## config.mk

```make
export PLATFORM = asap7
export DESIGN_NAME = pipelined_barrel_shifter
export DESIGN_NICKNAME = d
export VERILOG_FILES = /design/src/rtl/shifter_pkg.sv /design/src/rtl/barrel_shift_stage.sv /design/src/rtl/pipelined_barrel_shifter.sv
export SDC_FILE = /design/constraint.sdc
export NUM_CORES = 1
export LEC_CHECK = 0
export BUFFER_PORTS_ARGS = -buffer_cell BUFx4_ASAP7_75t_R
export CAP_MARGIN = 20
export CORE_MARGIN = 2
export CORE_UTILIZATION = 40
export CORNER = TC
export DETAILED_ROUTE_END_ITERATION = 8
export PLACE_DENSITY = 0.57
export RECOVER_POWER = 50
export REMOVE_ABC_BUFFERS = 1
export SLEW_MARGIN = 30
export SYNTH_ARGS = -nofsm -noshare
export SYNTH_HDL_FRONTEND = slang
export SYNTH_SLANG_ARGS = --single-unit
```

## constraint.sdc

```tcl
# times in ps, capacitances in fF
create_clock -name clk -period 405 [get_ports clk]
set_input_delay 81 -clock clk [delete_from_list [all_inputs] [get_ports clk]]
set_output_delay 81 -clock clk [all_outputs]
set_load 1 [all_outputs]
```

## src/rtl/shifter_pkg.sv

```systemverilog
// shifter_pkg: shift-op encoding and per-stage control fields shared by the barrel shifter.
package shifter_pkg;
  typedef enum logic [1:0] {
    SHOP_ROR = 2'b00,
    SHOP_LSL = 2'b01,
    SHOP_LSR = 2'b10,
    SHOP_ASR = 2'b11
  } sh_op_e;
  typedef struct packed {
    logic   valid;
    logic   sat;
    logic   sticky;
    sh_op_e op;
  } stage_ctrl_t;
endpackage

```

## src/rtl/barrel_shift_stage.sv

```systemverilog
// barrel_shift_stage: combinational shift-by-SH step; sticky accumulates only with SHIFTER_STICKY_EN.
module barrel_shift_stage
  import shifter_pkg::*;
#(
  parameter int WIDTH = 16,
  parameter int SH = 1
) (
  input  logic [WIDTH-1:0] data,
  input  sh_op_e           op,
  input  logic             en,
  input  logic             sticky,
  output logic [WIDTH-1:0] result,
  output logic             sticky_acc
);
  logic [WIDTH-1:0] shifted;
  always_comb
    shifted = op == SHOP_ROR ? {data[SH-1:0], data[WIDTH-1:SH]} :
              op == SHOP_LSL ? {data[WIDTH-SH-1:0], {SH{1'b0}}} :
              op == SHOP_LSR ? {{SH{1'b0}}, data[WIDTH-1:SH]} :
                               {{SH{data[WIDTH-1]}}, data[WIDTH-1:SH]};
  assign result = en ? shifted : data;
`ifdef SHIFTER_STICKY_EN
  // only right shifts lose low-order bits that matter for rounding
  assign sticky_acc = sticky | (en & op[1] & |data[SH-1:0]);
`else
  logic unused_sticky;
  assign unused_sticky = sticky;
  assign sticky_acc = 1'b0;
`endif
endmodule

```

## src/rtl/pipelined_barrel_shifter.sv

```systemverilog
// pipelined_barrel_shifter: PIPE-register ROR/LSL/LSR/ASR shifter with valid/ready flow control.
// Define SHIFTER_STICKY_EN to produce the sticky bit; otherwise out_sticky stays 0.
module pipelined_barrel_shifter
  import shifter_pkg::*;
#(
  parameter int WIDTH = 16,
  parameter int PIPE = 2,
  parameter int TAG_W = 4,
  localparam int LOG2W = $clog2(WIDTH)
) (
  input  logic             clk,
  input  logic             rst,
  input  logic             in_valid,
  output logic             in_ready,
  input  logic [WIDTH-1:0] in_data,
  input  logic [LOG2W:0]   in_amt,
  input  logic [1:0]       in_op,
  input  logic [TAG_W-1:0] in_tag,
  output logic             out_valid,
  input  logic             out_ready,
  output logic [WIDTH-1:0] out_data,
  output logic             out_sticky,
  output logic [TAG_W-1:0] out_tag
);
  localparam int GRP = (LOG2W + PIPE - 1) / PIPE;
  typedef struct packed {
    stage_ctrl_t      ctrl;
    logic [LOG2W-1:0] amt;
    logic [TAG_W-1:0] tag;
    logic [WIDTH-1:0] data;
  } stage_t;
  stage_t head;
  stage_t [PIPE-1:0] nxt, regs;
  logic [PIPE-1:0] adv;
  logic blk0, unused_regs;
  // saturated LSL/LSR/ASR resolve to their fill value up front; later stages then stay disabled
  always_comb begin
    blk0 = in_amt[LOG2W] & (in_op != SHOP_ROR);
    head.ctrl.valid = in_valid;
    head.ctrl.sat = in_amt[LOG2W];
    head.ctrl.op = sh_op_e'(in_op);
    head.amt = in_amt[LOG2W-1:0];
    head.tag = in_tag;
    head.data = !blk0 ? in_data : in_op == SHOP_ASR ? {WIDTH{in_data[WIDTH-1]}} : '0;
`ifdef SHIFTER_STICKY_EN
    head.ctrl.sticky = blk0 & in_op[1] & |in_data;
`else
    head.ctrl.sticky = 1'b0;
`endif
  end
  for (genvar g = 0; g < PIPE; g++) begin : grp
    localparam int LO = g * GRP;
    localparam int HI = (g + 1) * GRP < LOG2W ? (g + 1) * GRP : LOG2W;
    localparam int N = HI > LO ? HI - LO : 0;
    stage_t src;
    logic blk;
    if (g == 0) begin : first
      assign src = head;
    end else begin : chain
      assign src = regs[g-1];
    end
    assign blk = src.ctrl.sat & (src.ctrl.op != SHOP_ROR);
    for (genvar j = 0; j < N; j++) begin : stg
      logic [WIDTH-1:0] prev, q;
      logic prev_s, s;
      if (j == 0) begin : f
        assign prev = src.data;
        assign prev_s = src.ctrl.sticky;
      end else begin : c
        assign prev = stg[j-1].q;
        assign prev_s = stg[j-1].s;
      end
      barrel_shift_stage #(.WIDTH(WIDTH), .SH(1 << (LO + j))) u_stage (
        .data(prev),
        .op(src.ctrl.op),
        .en(src.amt[LO+j] & !blk),
        .sticky(prev_s),
        .result(q),
        .sticky_acc(s)
      );
    end
    if (N == 0) begin : pass
      assign nxt[g] = src;
    end else begin : shift
      assign nxt[g] = {src.ctrl.valid, src.ctrl.sat, stg[N-1].s, src.ctrl.op, src.amt, src.tag, stg[N-1].q};
    end
  end
  // a stage moves when it is empty or the stage after it is moving
  always_comb begin
    adv[PIPE-1] = !regs[PIPE-1].ctrl.valid | out_ready;
    for (int k = PIPE - 2; k >= 0; k--) adv[k] = !regs[k].ctrl.valid | adv[k+1];
  end
  always_ff @(posedge clk)
    for (int k = 0; k < PIPE; k++)
      if (rst) regs[k] <= '0;
      else if (adv[k]) regs[k] <= nxt[k];
  assign in_ready = adv[0];
  assign out_valid = regs[PIPE-1].ctrl.valid;
  assign out_data = regs[PIPE-1].data;
  assign out_sticky = regs[PIPE-1].ctrl.sticky;
  assign out_tag = regs[PIPE-1].tag;
  assign unused_regs = ^regs[PIPE-1];
endmodule

```

# Yosys cells after proc, flatten, opt, wreduce, memory -nomap -nowiden
# Cells that the tools add are included.
# Widths: inputs -> output; s select.
[op_classes]
bitwise = 8
reduce_logical = 8
n_eq_ne = 5
n_mux = 18
[op_table]
columns = ["operator", "n"]
rows = [
  ["$mux 16", 18],
  ["$and 1x1->1", 6],
  ["$eq 2x2->1 const B", 3],
  ["$eq 2x1->1 const B", 2],
  ["$logic_not 1->1", 4],
  ["$logic_not 2->1", 2],
  ["$reduce_bool 2->1", 2],
  ["$or 1x1->1", 2],
]
[totals]
elab_cells = 48
register_bits = 49

# Longest topological paths before layout
# Gate-level depths: netlist of the first run.
[depth]
ltp_word = 11
ltp_mapped = 9

# By module
# From an unflattened synthesis of the first run, not the netlist that was laid out.
[unflattened]
cells_unflattened = 442
hier_area_um2 = 52.998
[modules_own_cells]
columns = ["mod", "n_inst", "cells_per_inst", "seq_area_each_um2", "area_per_inst_um2"]
rows = [
  ["pipelined_barrel_shifter", 1, 233, 14.288, 30.385],
  ["barrel_shift_stage (grp[0].stg[0].u_stage)", 1, 60, 0.000, 6.415],
  ["barrel_shift_stage (grp[0].stg[1].u_stage)", 1, 55, 0.000, 6.080],
  ["barrel_shift_stage (grp[1].stg[0].u_stage)", 1, 54, 0.000, 5.832],
  ["barrel_shift_stage (grp[1].stg[1].u_stage)", 1, 40, 0.000, 4.287],
]

# Worst setup path before layout of the first run
# OpenSTA, ideal clock, no wires.
[synth_timing]
path_kind = "input to register"
from = "input in_amt[4]"
to = "register regs, in the netlist grp[1].stg[0].prev[13]"
required_time_ps = 398.2
path_slack_ps = 81.8
arrival_ps = 316.5
path_stages = 8
cell_sequence = "BUFx4f OAI21x1 OA211x2 BUFx6f AO221x1 AND3x1 OR5x1 OA211x2"
[synth_via]
elab_chain_len = 10
[synth_lines]
columns = ["item", "line", "text"]
rows = [
  ["start, declared", "pipelined_barrel_shifter.sv:16", "input logic [LOG2W:0] in_amt,"],
  ["$and 1x1->1 *", "pipelined_barrel_shifter.sv:38, pipelined_barrel_shifter.sv:62", ""],
  ["$mux 16", "pipelined_barrel_shifter.sv:44", "head.data = !blk0 ? in_data : in_op == SHOP_ASR ? {WIDTH{in_data[WIDTH-1]}} : '0;"],
  ["$mux 16", "barrel_shift_stage.sv:19", "op == SHOP_LSR ? {{SH{1'b0}}, data[WIDTH-1:SH]} :"],
  ["$mux 16", "barrel_shift_stage.sv:18", "op == SHOP_LSL ? {data[WIDTH-SH-1:0], {SH{1'b0}}} :"],
  ["$mux 16", "barrel_shift_stage.sv:17", "shifted = op == SHOP_ROR ? {data[SH-1:0], data[WIDTH-1:SH]} :"],
  ["$mux 16", "barrel_shift_stage.sv:21", "assign result = en ? shifted : data;"],
  ["$mux 16", "barrel_shift_stage.sv:19", ""],
  ["$mux 16", "barrel_shift_stage.sv:18", ""],
  ["$mux 16", "barrel_shift_stage.sv:17", ""],
  ["$mux 16 *", "barrel_shift_stage.sv:21", ""],
  ["end signal, assigned by index", "pipelined_barrel_shifter.sv:96", "else if (adv[k]) regs[k] <= nxt[k];"],
  ["end, declared", "pipelined_barrel_shifter.sv:33", "stage_t [PIPE-1:0] nxt, regs;"],
]
# Every way passes the cells marked *; elsewhere a longest branch is shown, timed or not.
# A chain may end at the register's enable or synchronous reset.

# Final worst setup path of the first run
[layout_timing]
from = "register regs, in the netlist out_valid"
to = "output in_ready"
[layout_via]
elab_chain_len = 3
[layout_lines]
columns = ["item", "line", "text"]
rows = [
  ["$logic_not 1->1", "pipelined_barrel_shifter.sv:90", "adv[PIPE-1] = !regs[PIPE-1].ctrl.valid | out_ready;"],
  ["$or 1x1->1", "pipelined_barrel_shifter.sv:90", ""],
  ["$or 1x1->1", "pipelined_barrel_shifter.sv:91", "for (int k = PIPE - 2; k >= 0; k--) adv[k] = !regs[k].ctrl.valid | adv[k+1];"],
  ["end, declared", "pipelined_barrel_shifter.sv:14", "output logic in_ready,"],
]
# Every way passes these cells.

==> results.sh, run 1 <==
export IMPL_yosys_warnings=1
export IMPL_fp_dieW_um=15.5
export IMPL_fin_tns_setup_ps=0
export IMPL_drv_cap=0
export IMPL_port_buffers=52
export IMPL_num_antenna_cells=0
export IMPL_max_slew_margin_pct=59.9
export IMPL_synth_largest_area_cell="DFFHQNx1"
export IMPL_critPathLaunchType="flip-flop"
export IMPL_cts_setup_buffers=0
export IMPL_syn2layout_area_growth_pct=12.1
export IMPL_power_density_nw_per_um2=6260
export IMPL_irDropWorstVdd_uv=2140
export IMPL_fin_skew_ps=3.17
export IMPL_final_common_cell="AO21x1"
export IMPL_firstDrtPassIters=4
export IMPL_critical_path_endpoint_type="output pin"
export IMPL_setup_ws_ps=54.9
export IMPL_final_cell_mix="AO21x1, BUFx4, DFFHQNx1"
export IMPL_path_clk_slew_ps=25
export IMPL_synthesis_area_um2=52.6
export IMPL_r2r_end="out_data[7]"
export IMPL_grt_pass1_wl_um=1980
export IMPL_cts_root_buf="BUFx4"
export IMPL_hold_path_class="primary input to flip-flop"
export IMPL_final_area_um2=59.0
export IMPL_path_class="flip-flop to output pin"
export IMPL_power_switching_mw=0.113
export IMPL_final_nets=509
export IMPL_setup_violations=0
export IMPL_cts_tree="done"
export IMPL_ctsHoldBuffers=0
export IMPL_fin_crit_sh_pct=86.4
export IMPL_grt_total_usage_pct=6.14
export IMPL_synth_top_area_share_pct=26.1
export IMPL_p_clk_share_pct=22.2
export IMPL_cp_max_fo=15
export IMPL_clock_path_buffers=2
export IMPL_internal_power_mw=0.256
export IMPL_insertion_delay_ps=58
export IMPL_grt_pass1_vias=3809
export IMPL_pwr_share_comb_pct=34.4
export IMPL_dp_slack_ps=44.7
export IMPL_core_area_um2=126
export IMPL_worstHoldStart="in_valid"
export IMPL_status="complete, no violations"
export IMPL_finalPower_mw=0.369
export IMPL_grt_max_degree=35
export IMPL_synth_seq_cells=47
export IMPL_min_period_ps=350
export IMPL_gr_total_overflow=0
export IMPL_whs_path_depth=2
export IMPL_ant_nets=0
export IMPL_cts_resized=0
export IMPL_finalHoldViolCount=0
export IMPL_hold_ws_ps=51.8
export IMPL_holdPathEnd="grp[1].src[28]"
export IMPL_worstPathCellList="OR2x2 -> NOR2x1 -> INVx1 -> BUFx4"
export IMPL_synth_cell_types=29
export IMPL_regToRegSetupSlack_ps=58
export IMPL_slowest_delay_ps=62
export IMPL_wl_per_cell_um=2.20
export IMPL_via_per_inst=7.41
export IMPL_arrival_ps=269
export IMPL_synth_seq_area_share_pct=26.1
export IMPL_drtIter0Drc=180
export IMPL_remaining_drc_errors=0
export IMPL_io_pins=54
export IMPL_place_congestion=0.539
export IMPL_dp_cells=553
export IMPL_fmax_ghz=2.86
export IMPL_cts_sinks=47
export IMPL_rsz0062_at_grt="false"
export IMPL_utilization_pct=46.7
export IMPL_totalWireLength_um=1230
export IMPL_placed_cell_area_um2=58.1
export IMPL_die_area_um2=239
export IMPL_die_h_um=15.5
export IMPL_leakage_nw=50.7
export IMPL_htreeDepth=2
export IMPL_start_util_pct=41.7
export IMPL_synth_cells=445
export IMPL_switching_share_pct=30.6
export IMPL_worstMarginPinSlew_ps=128
export IMPL_finalMaxSlewViolations=0
export IMPL_required_ps=324
export IMPL_r2r_cells=7
export IMPL_power_frac_seq_pct=43.4
export IMPL_drive_above_1_share_pct=39.2
export IMPL_vias=4159
export IMPL_reg2reg_from="grp[1].src[24]"
export IMPL_synth_area_per_cell_um2=0.118
export IMPL_hpwlAfterDp_um=978
export IMPL_final_cell_count_no_fill=561
export IMPL_cts_made_buffers=5
export IMPL_row_count=41
export IMPL_crit_path_top_delay_cell="DFFHQNx1"
export IMPL_yosys_top_cells_area="DFFHQNx1, OA211x2, AO21x1, OA21x2, NAND2x1"
## cells by family (layout without fill, tap and decap cells)
logic type | Yosys count | after routing | share of synthesized area, %
AO/OA/AOI/OAI | 208 | 208 | 45.9
buffers and inverters | 79 | 113 | 9.35
flip-flops | 47 | 47 | 26.1
other | 1 | 1 | 0.0832
AND/OR/NAND/NOR | 110 | 110 | 18.6
## worst max-delay path: cells and delay by family, from the launching register on
kind,cells,cell delay [ps]
buffers and inverters,2,104
and+or+nand+nor,2,41
DFF,1,62
## worst max-delay path by stage
| stage | from | end | slack [ps] |
|---|---|---|---|
| floorplan | out_ready | grp[1].stg[0].prev[15] | -68 |
| global placement | in_op[1] | grp[1].stg[0].prev[11] | 46 |
| detailed placement | in_op[1] | grp[1].stg[0].prev[11] | 45 |
| CTS | out_valid | in_ready | 51 |
| global route | out_valid | in_ready | 42 |
| finish | out_valid | in_ready | 55 |
## cell usage after synthesis, drive strengths merged
cell    count
OAI22       3
AND5        1
AOI221      3
OR4         2
AOI211      9
OA21       31
OA211      46
OR2        12
AND2       22
AO22        1
OR3        14
OA22        1
AO21       60
NAND2      31
AND4        4
TIELO       1
DFFHQN     47
AO32        4
OAI21      10
AO31        6
AND3       12
BUF        36
NOR2       11
OR5         1
AO221      16
INV        43
AOI21      18
## flip-flops by register name, indices dropped and copies added, names as in the netlist
name and flops:
out_tag 4, grp.src 10, out_valid 1, grp.stg.prev 16, out_data 16
## power by group through the flow
| stage | clock [mW] | sequential [mW] | combinational, mW |
|---|---|---|---|
| after global routing | 0.0884 | 0.161 | 0.134 |
| after detailed placement | 0 | 0.166 | 0.128 |
| final | 0.0819 | 0.160 | 0.127 |
| after floorplan | 0 | 0.166 | 0.0924 |
| after global placement | 0 | 0.166 | 0.127 |
| after CTS | 0.0847 | 0.161 | 0.128 |
## layout make-up
| class | count | area (um^2) |
|---|---|---|
| Timing Repair Buffer | 62 | 6.12 |
| Tap cell | 82 | 2.39 |
| Multi-Input combinational cell | 318 | 33.9 |
| Tie cell | 1 | 0.0437 |
| Sequential cell | 47 | 13.7 |
| Clock buffer | 7 | 0.831 |
| Fill cell | 679 | 67.2 |
| Clock inverter | 1 | 0.0729 |
| Inverter | 43 | 1.88 |
## routing by layer
layer | vias to the layer above | GRT usage (%) | routed length [um]
M1 | 1683 | - | -
M4 | 23 | 1.82 | 98
M6 | 0 | 0 | 0
M2 | 2251 | 13.4 | 493
M3 | 202 | 12.8 | 607
M5 | 0 | 1.68 | 32
M7 | - | 0 | 0
(Power assumes the default switching activity.)
==> run 2: changes to the inputs <==
--- a/config.mk
+++ b/config.mk
@@ -17,4 +17,6 @@
 export SLEW_MARGIN = 30
 export SYNTH_ARGS = -nofsm -noshare
 export SYNTH_HDL_FRONTEND = slang
+export SYNTH_HIERARCHICAL = 1
+export SYNTH_MINIMUM_KEEP_SIZE = 0
 export SYNTH_SLANG_ARGS = --single-unit
==> results.sh, run 2 <==
export IMPL_hold_path_class="primary input to flip-flop"
export IMPL_start_util_pct=41.6
export IMPL_cts_setup_buffers=0
export IMPL_rsz0062_at_grt="false"
export IMPL_core_area_um2=126
export IMPL_arrival_ps=408
export IMPL_vias=3869
export IMPL_power_density_nw_per_um2=6600
export IMPL_dp_slack_ps=9.08
export IMPL_ctsHoldBuffers=0
export IMPL_remaining_drc_errors=0
export IMPL_fin_crit_sh_pct=87.3
export IMPL_synth_cells=435
export IMPL_fmax_ghz=2.83
export IMPL_critPathLaunchType="flip-flop"
export IMPL_htreeDepth=2
export IMPL_worstPathCellList="AOI21x1 -> NOR2x1 -> INVx1 -> AO21x1 -> AO32x1 -> AND3x1 -> OA22x2 -> OR2x2 -> OA211x2"
export IMPL_place_congestion=0.543
export IMPL_ant_nets=0
export IMPL_final_common_cell="BUFx4"
export IMPL_totalWireLength_um=1040
export IMPL_cts_resized=0
export IMPL_status="complete, no violations"
export IMPL_yosys_warnings=36
export IMPL_synth_area_per_cell_um2=0.120
export IMPL_fin_tns_setup_ps=0
export IMPL_leakage_nw=54.6
export IMPL_die_h_um=15.4
export IMPL_finalMaxSlewViolations=0
export IMPL_synthesis_area_um2=52.2
export IMPL_fp_dieW_um=15.4
export IMPL_hold_ws_ps=33.4
export IMPL_cts_sinks=48
export IMPL_firstDrtPassIters=4
export IMPL_cts_made_buffers=5
export IMPL_finalHoldViolCount=0
export IMPL_required_ps=460
export IMPL_slowest_delay_ps=61
export IMPL_critical_path_endpoint_type="flip-flop"
export IMPL_grt_pass1_vias=3572
export IMPL_grt_max_degree=42
export IMPL_die_area_um2=238
export IMPL_final_nets=502
export IMPL_min_period_ps=354
export IMPL_grt_total_usage_pct=5.18
export IMPL_cp_max_fo=20
export IMPL_crit_path_top_delay_cell="DFFHQNx1"
export IMPL_wl_per_cell_um=1.87
export IMPL_io_pins=54
export IMPL_via_per_inst=6.98
export IMPL_path_clk_slew_ps=29
export IMPL_clock_path_buffers=2
export IMPL_irDropWorstVdd_uv=2000
export IMPL_row_count=41
export IMPL_fin_skew_ps=4.17
export IMPL_num_antenna_cells=0
export IMPL_syn2layout_area_growth_pct=13.0
export IMPL_cts_root_buf="BUFx4"
export IMPL_max_slew_margin_pct=63.6
export IMPL_dp_cells=546
export IMPL_drv_cap=0
export IMPL_port_buffers=53
export IMPL_hpwlAfterDp_um=841
export IMPL_gr_total_overflow=0
export IMPL_grt_pass1_wl_um=1710
export IMPL_path_class="flip-flop to flip-flop"
export IMPL_final_cell_mix="BUFx4, OA211x2, AND2x2"
export IMPL_setup_ws_ps=51.4
export IMPL_drive_above_1_share_pct=55.7
export IMPL_insertion_delay_ps=59
export IMPL_drtIter0Drc=163
export IMPL_worstMarginPinSlew_ps=117
export IMPL_setup_violations=0
export IMPL_cts_tree="done"
export IMPL_final_cell_count_no_fill=554
run 2: per-layer routing:
layer / routed length [um] / up-vias / GRT usage [%]
M7: 0 / - / 0
M6: 0 / 0 / 0
M5: 36 / 0 / 1.70
M4: 57 / 36 / 1.46
M3: 524 / 144 / 11.1
M2: 418 / 2044 / 10.8
M1: - / 1645 / -
run 2: layout make-up:
type / count / area, um^2
clock buffer: 7 / 1.15
fill: 672 / 66.5
timing repair buffer: 67 / 6.91
tie: 1 / 0.0437
clock inverter: 1 / 0.0729
multi-input combinational: 294 / 32.0
inverter: 54 / 2.48
sequential: 48 / 14.0
tap: 82 / 2.39
run 2: per-stage QoR:
stage / utilization (%) / power (mW) / area, um^2
detailed placement: 46.1 / 0.291 / 57.8
finish: 47.0 / 0.389 / 59.0
floorplan: - / 0.258 / 48.5
global placement: 46.1 / 0.290 / 57.8
global route: 47.0 / 0.402 / 59.0
CTS: 47.0 / 0.392 / 59.0
run 2: worst paths after layout:
path             startpoint  cells past startpoint  slack (ps)           end
min                     rst                      2          33     out_valid
max          grp[1].src[25]                      9          51  out_data[14]
min reg2reg  grp[1].src[28]                      1          62     out_valid
max reg2reg  grp[1].src[25]                      9          51  out_data[14]
run 2: worst max-delay path: cells and delay by family (launching register included):
kind                   cells  cell delay (ps)
AOI/OAI and AO/OA          5              147
DFF                        1               61
buffers and inverters      1               27
and+or+nand+nor            3              114
run 2: power by group:
| part | total [mW] | internal [mW] | switching (mW) | leakage (nW) |
|---|---|---|---|---|
| clock | 0.105 | 0.0583 | 0.0465 | 1.70 |
| sequential | 0.158 | 0.154 | 0.00426 | 10.8 |
| combinational | 0.126 | 0.0740 | 0.0522 | 42.1 |
| total | 0.389 | 0.286 | 0.103 | 54.6 |
==> run 3: changes to the inputs <==
--- a/config.mk
+++ b/config.mk
@@ -5,7 +5,7 @@
 export SDC_FILE = /design/constraint.sdc
 export NUM_CORES = 1
 export LEC_CHECK = 0
-export BUFFER_PORTS_ARGS = -buffer_cell BUFx4_ASAP7_75t_R
+export BUFFER_PORTS_ARGS = -buffer_cell BUFx2_ASAP7_75t_R
 export CAP_MARGIN = 20
 export CORE_MARGIN = 2
 export CORE_UTILIZATION = 40
==> constraint.sdc (replaced) <==
# times in ps, capacitances in fF
create_clock -name clk -period 405 [get_ports clk]
set_input_delay 81 -clock clk [delete_from_list [all_inputs] [get_ports clk]]
set_output_delay 81 -clock clk [all_outputs]
set_load 2 [all_outputs]
==> results.sh, run 3 (synthesis results as in run 2) <==
export IMPL_vias=3906
export IMPL_cts_tree="done"
export IMPL_start_util_pct=41.6
export IMPL_fin_tns_setup_ps=0
export IMPL_finalHoldViolCount=0
export IMPL_core_area_um2=126
export IMPL_final_cell_mix="OA211x2, BUFx2, AND2x2"
export IMPL_rsz0062_at_grt="false"
export IMPL_place_congestion=0.536
export IMPL_gr_total_overflow=0
export IMPL_critPathLaunchType="flip-flop"
export IMPL_fin_crit_sh_pct=86.6
export IMPL_fillCellCount=694
export IMPL_insertion_delay_ps=59
export IMPL_grt_pass1_wl_um=1720
export IMPL_hold_ws_ps=29.0
export IMPL_cts_resized=0
export IMPL_final_nets=503
export IMPL_irDropWorstVdd_uv=1840
export IMPL_fin_skew_ps=4.34
export IMPL_htreeDepth=2
export IMPL_leakage_nw=50.5
export IMPL_grt_max_degree=42
export IMPL_cp_max_fo=20
export IMPL_fmax_ghz=2.85
export IMPL_max_slew_margin_pct=64.2
export IMPL_ant_nets=0
export IMPL_required_ps=460
export IMPL_drtIter0Drc=152
export IMPL_via_per_inst=7.04
export IMPL_arrival_ps=406
export IMPL_fp_dieW_um=15.4
export IMPL_remaining_drc_errors=0
export IMPL_path_class="flip-flop to flip-flop"
export IMPL_drv_cap=0
export IMPL_cts_setup_buffers=0
export IMPL_power_density_nw_per_um2=6260
export IMPL_ctsHoldBuffers=0
export IMPL_setup_violations=0
export IMPL_hpwlAfterDp_um=837
export IMPL_totalWireLength_um=1050
export IMPL_cts_root_buf="BUFx4"
export IMPL_hold_path_class="primary input to flip-flop"
export IMPL_port_buffers=53
export IMPL_cts_made_buffers=5
export IMPL_firstDrtPassIters=6
export IMPL_clock_path_buffers=2
export IMPL_io_pins=54
export IMPL_critical_path_endpoint_type="flip-flop"
export IMPL_drive_above_1_share_pct=55.8
export IMPL_num_antenna_cells=0
export IMPL_syn2layout_area_growth_pct=9.27
export IMPL_row_count=41
export IMPL_grt_total_usage_pct=5.22
export IMPL_min_period_ps=351
export IMPL_final_common_cell="OA211x2"
export IMPL_die_h_um=15.4
export IMPL_die_area_um2=238
export IMPL_grt_pass1_vias=3582
export IMPL_utilization_pct=45.5
export IMPL_path_clk_slew_ps=30
export IMPL_wl_per_cell_um=1.90
export IMPL_worstMarginPinSlew_ps=115
export IMPL_finalMaxSlewViolations=0
export IMPL_cts_sinks=48
export IMPL_status="complete, no violations"
export IMPL_finalPower_mw=0.357
## run 3: stage by stage
step | instance area, um^2 | cells | setup slack (ps)
2_1_floorplan | 48.5 | 397 | 0.0848
3_3_place_gp | 56.3 | 547 | 9.18
3_5_place_dp | 56.3 | 547 | 6.45
4_1_cts | 57.1 | 555 | 53.2
5_1_grt | 57.1 | 555 | 39.5
6_report | 57.1 | 555 | 54.1
## run 3: layout make-up
class	count	area (um^2)	area share [%]
Multi-Input combinational cell	294	32.0	56.0
Sequential cell	48	14.0	24.5
Timing Repair Buffer	68	5.39	9.45
Inverter	54	2.48	4.34
Tap cell	82	2.39	4.19
Clock buffer	5	0.510	0.894
Clock inverter	3	0.277	0.485
Tie cell	1	0.0437	0.0766
## run 3: layer usage
metal	up-vias	track usage, %	wire length [um]
M4	38	1.71	67
M1	1647	-	-
M6	0	0	0
M3	165	11.0	523
M7	-	0	0
M5	0	1.70	35
M2	2056	10.8	425
## run 3: worst paths after layout
check,startpoint,endpoint,slack (ps),cells after the start
hold / removal,rst,out_valid,29,2
setup reg to reg,grp[1].src[27],out_data[9],54,9
hold reg to reg,grp[1].src[28],out_valid,63,1
setup / recovery,grp[1].src[27],out_data[9],54,9
## run 3: where the power goes
part	internal (mW)	switching, mW
Sequential	0.154	0.00428
Combinational	0.0683	0.0545
Clock	0.0267	0.0494
Total	0.249	0.108
## run 3: worst max-delay path, stage by stage (launching register included)
cell      delay [ps]
DFFHQNx1          63
AOI21x1           18
NOR2x1            55
INVx1             25
AO21x1            26
AO32x1            34
AND3x1            34
OA22x2            32
OR2x2             23
OA211x2           34
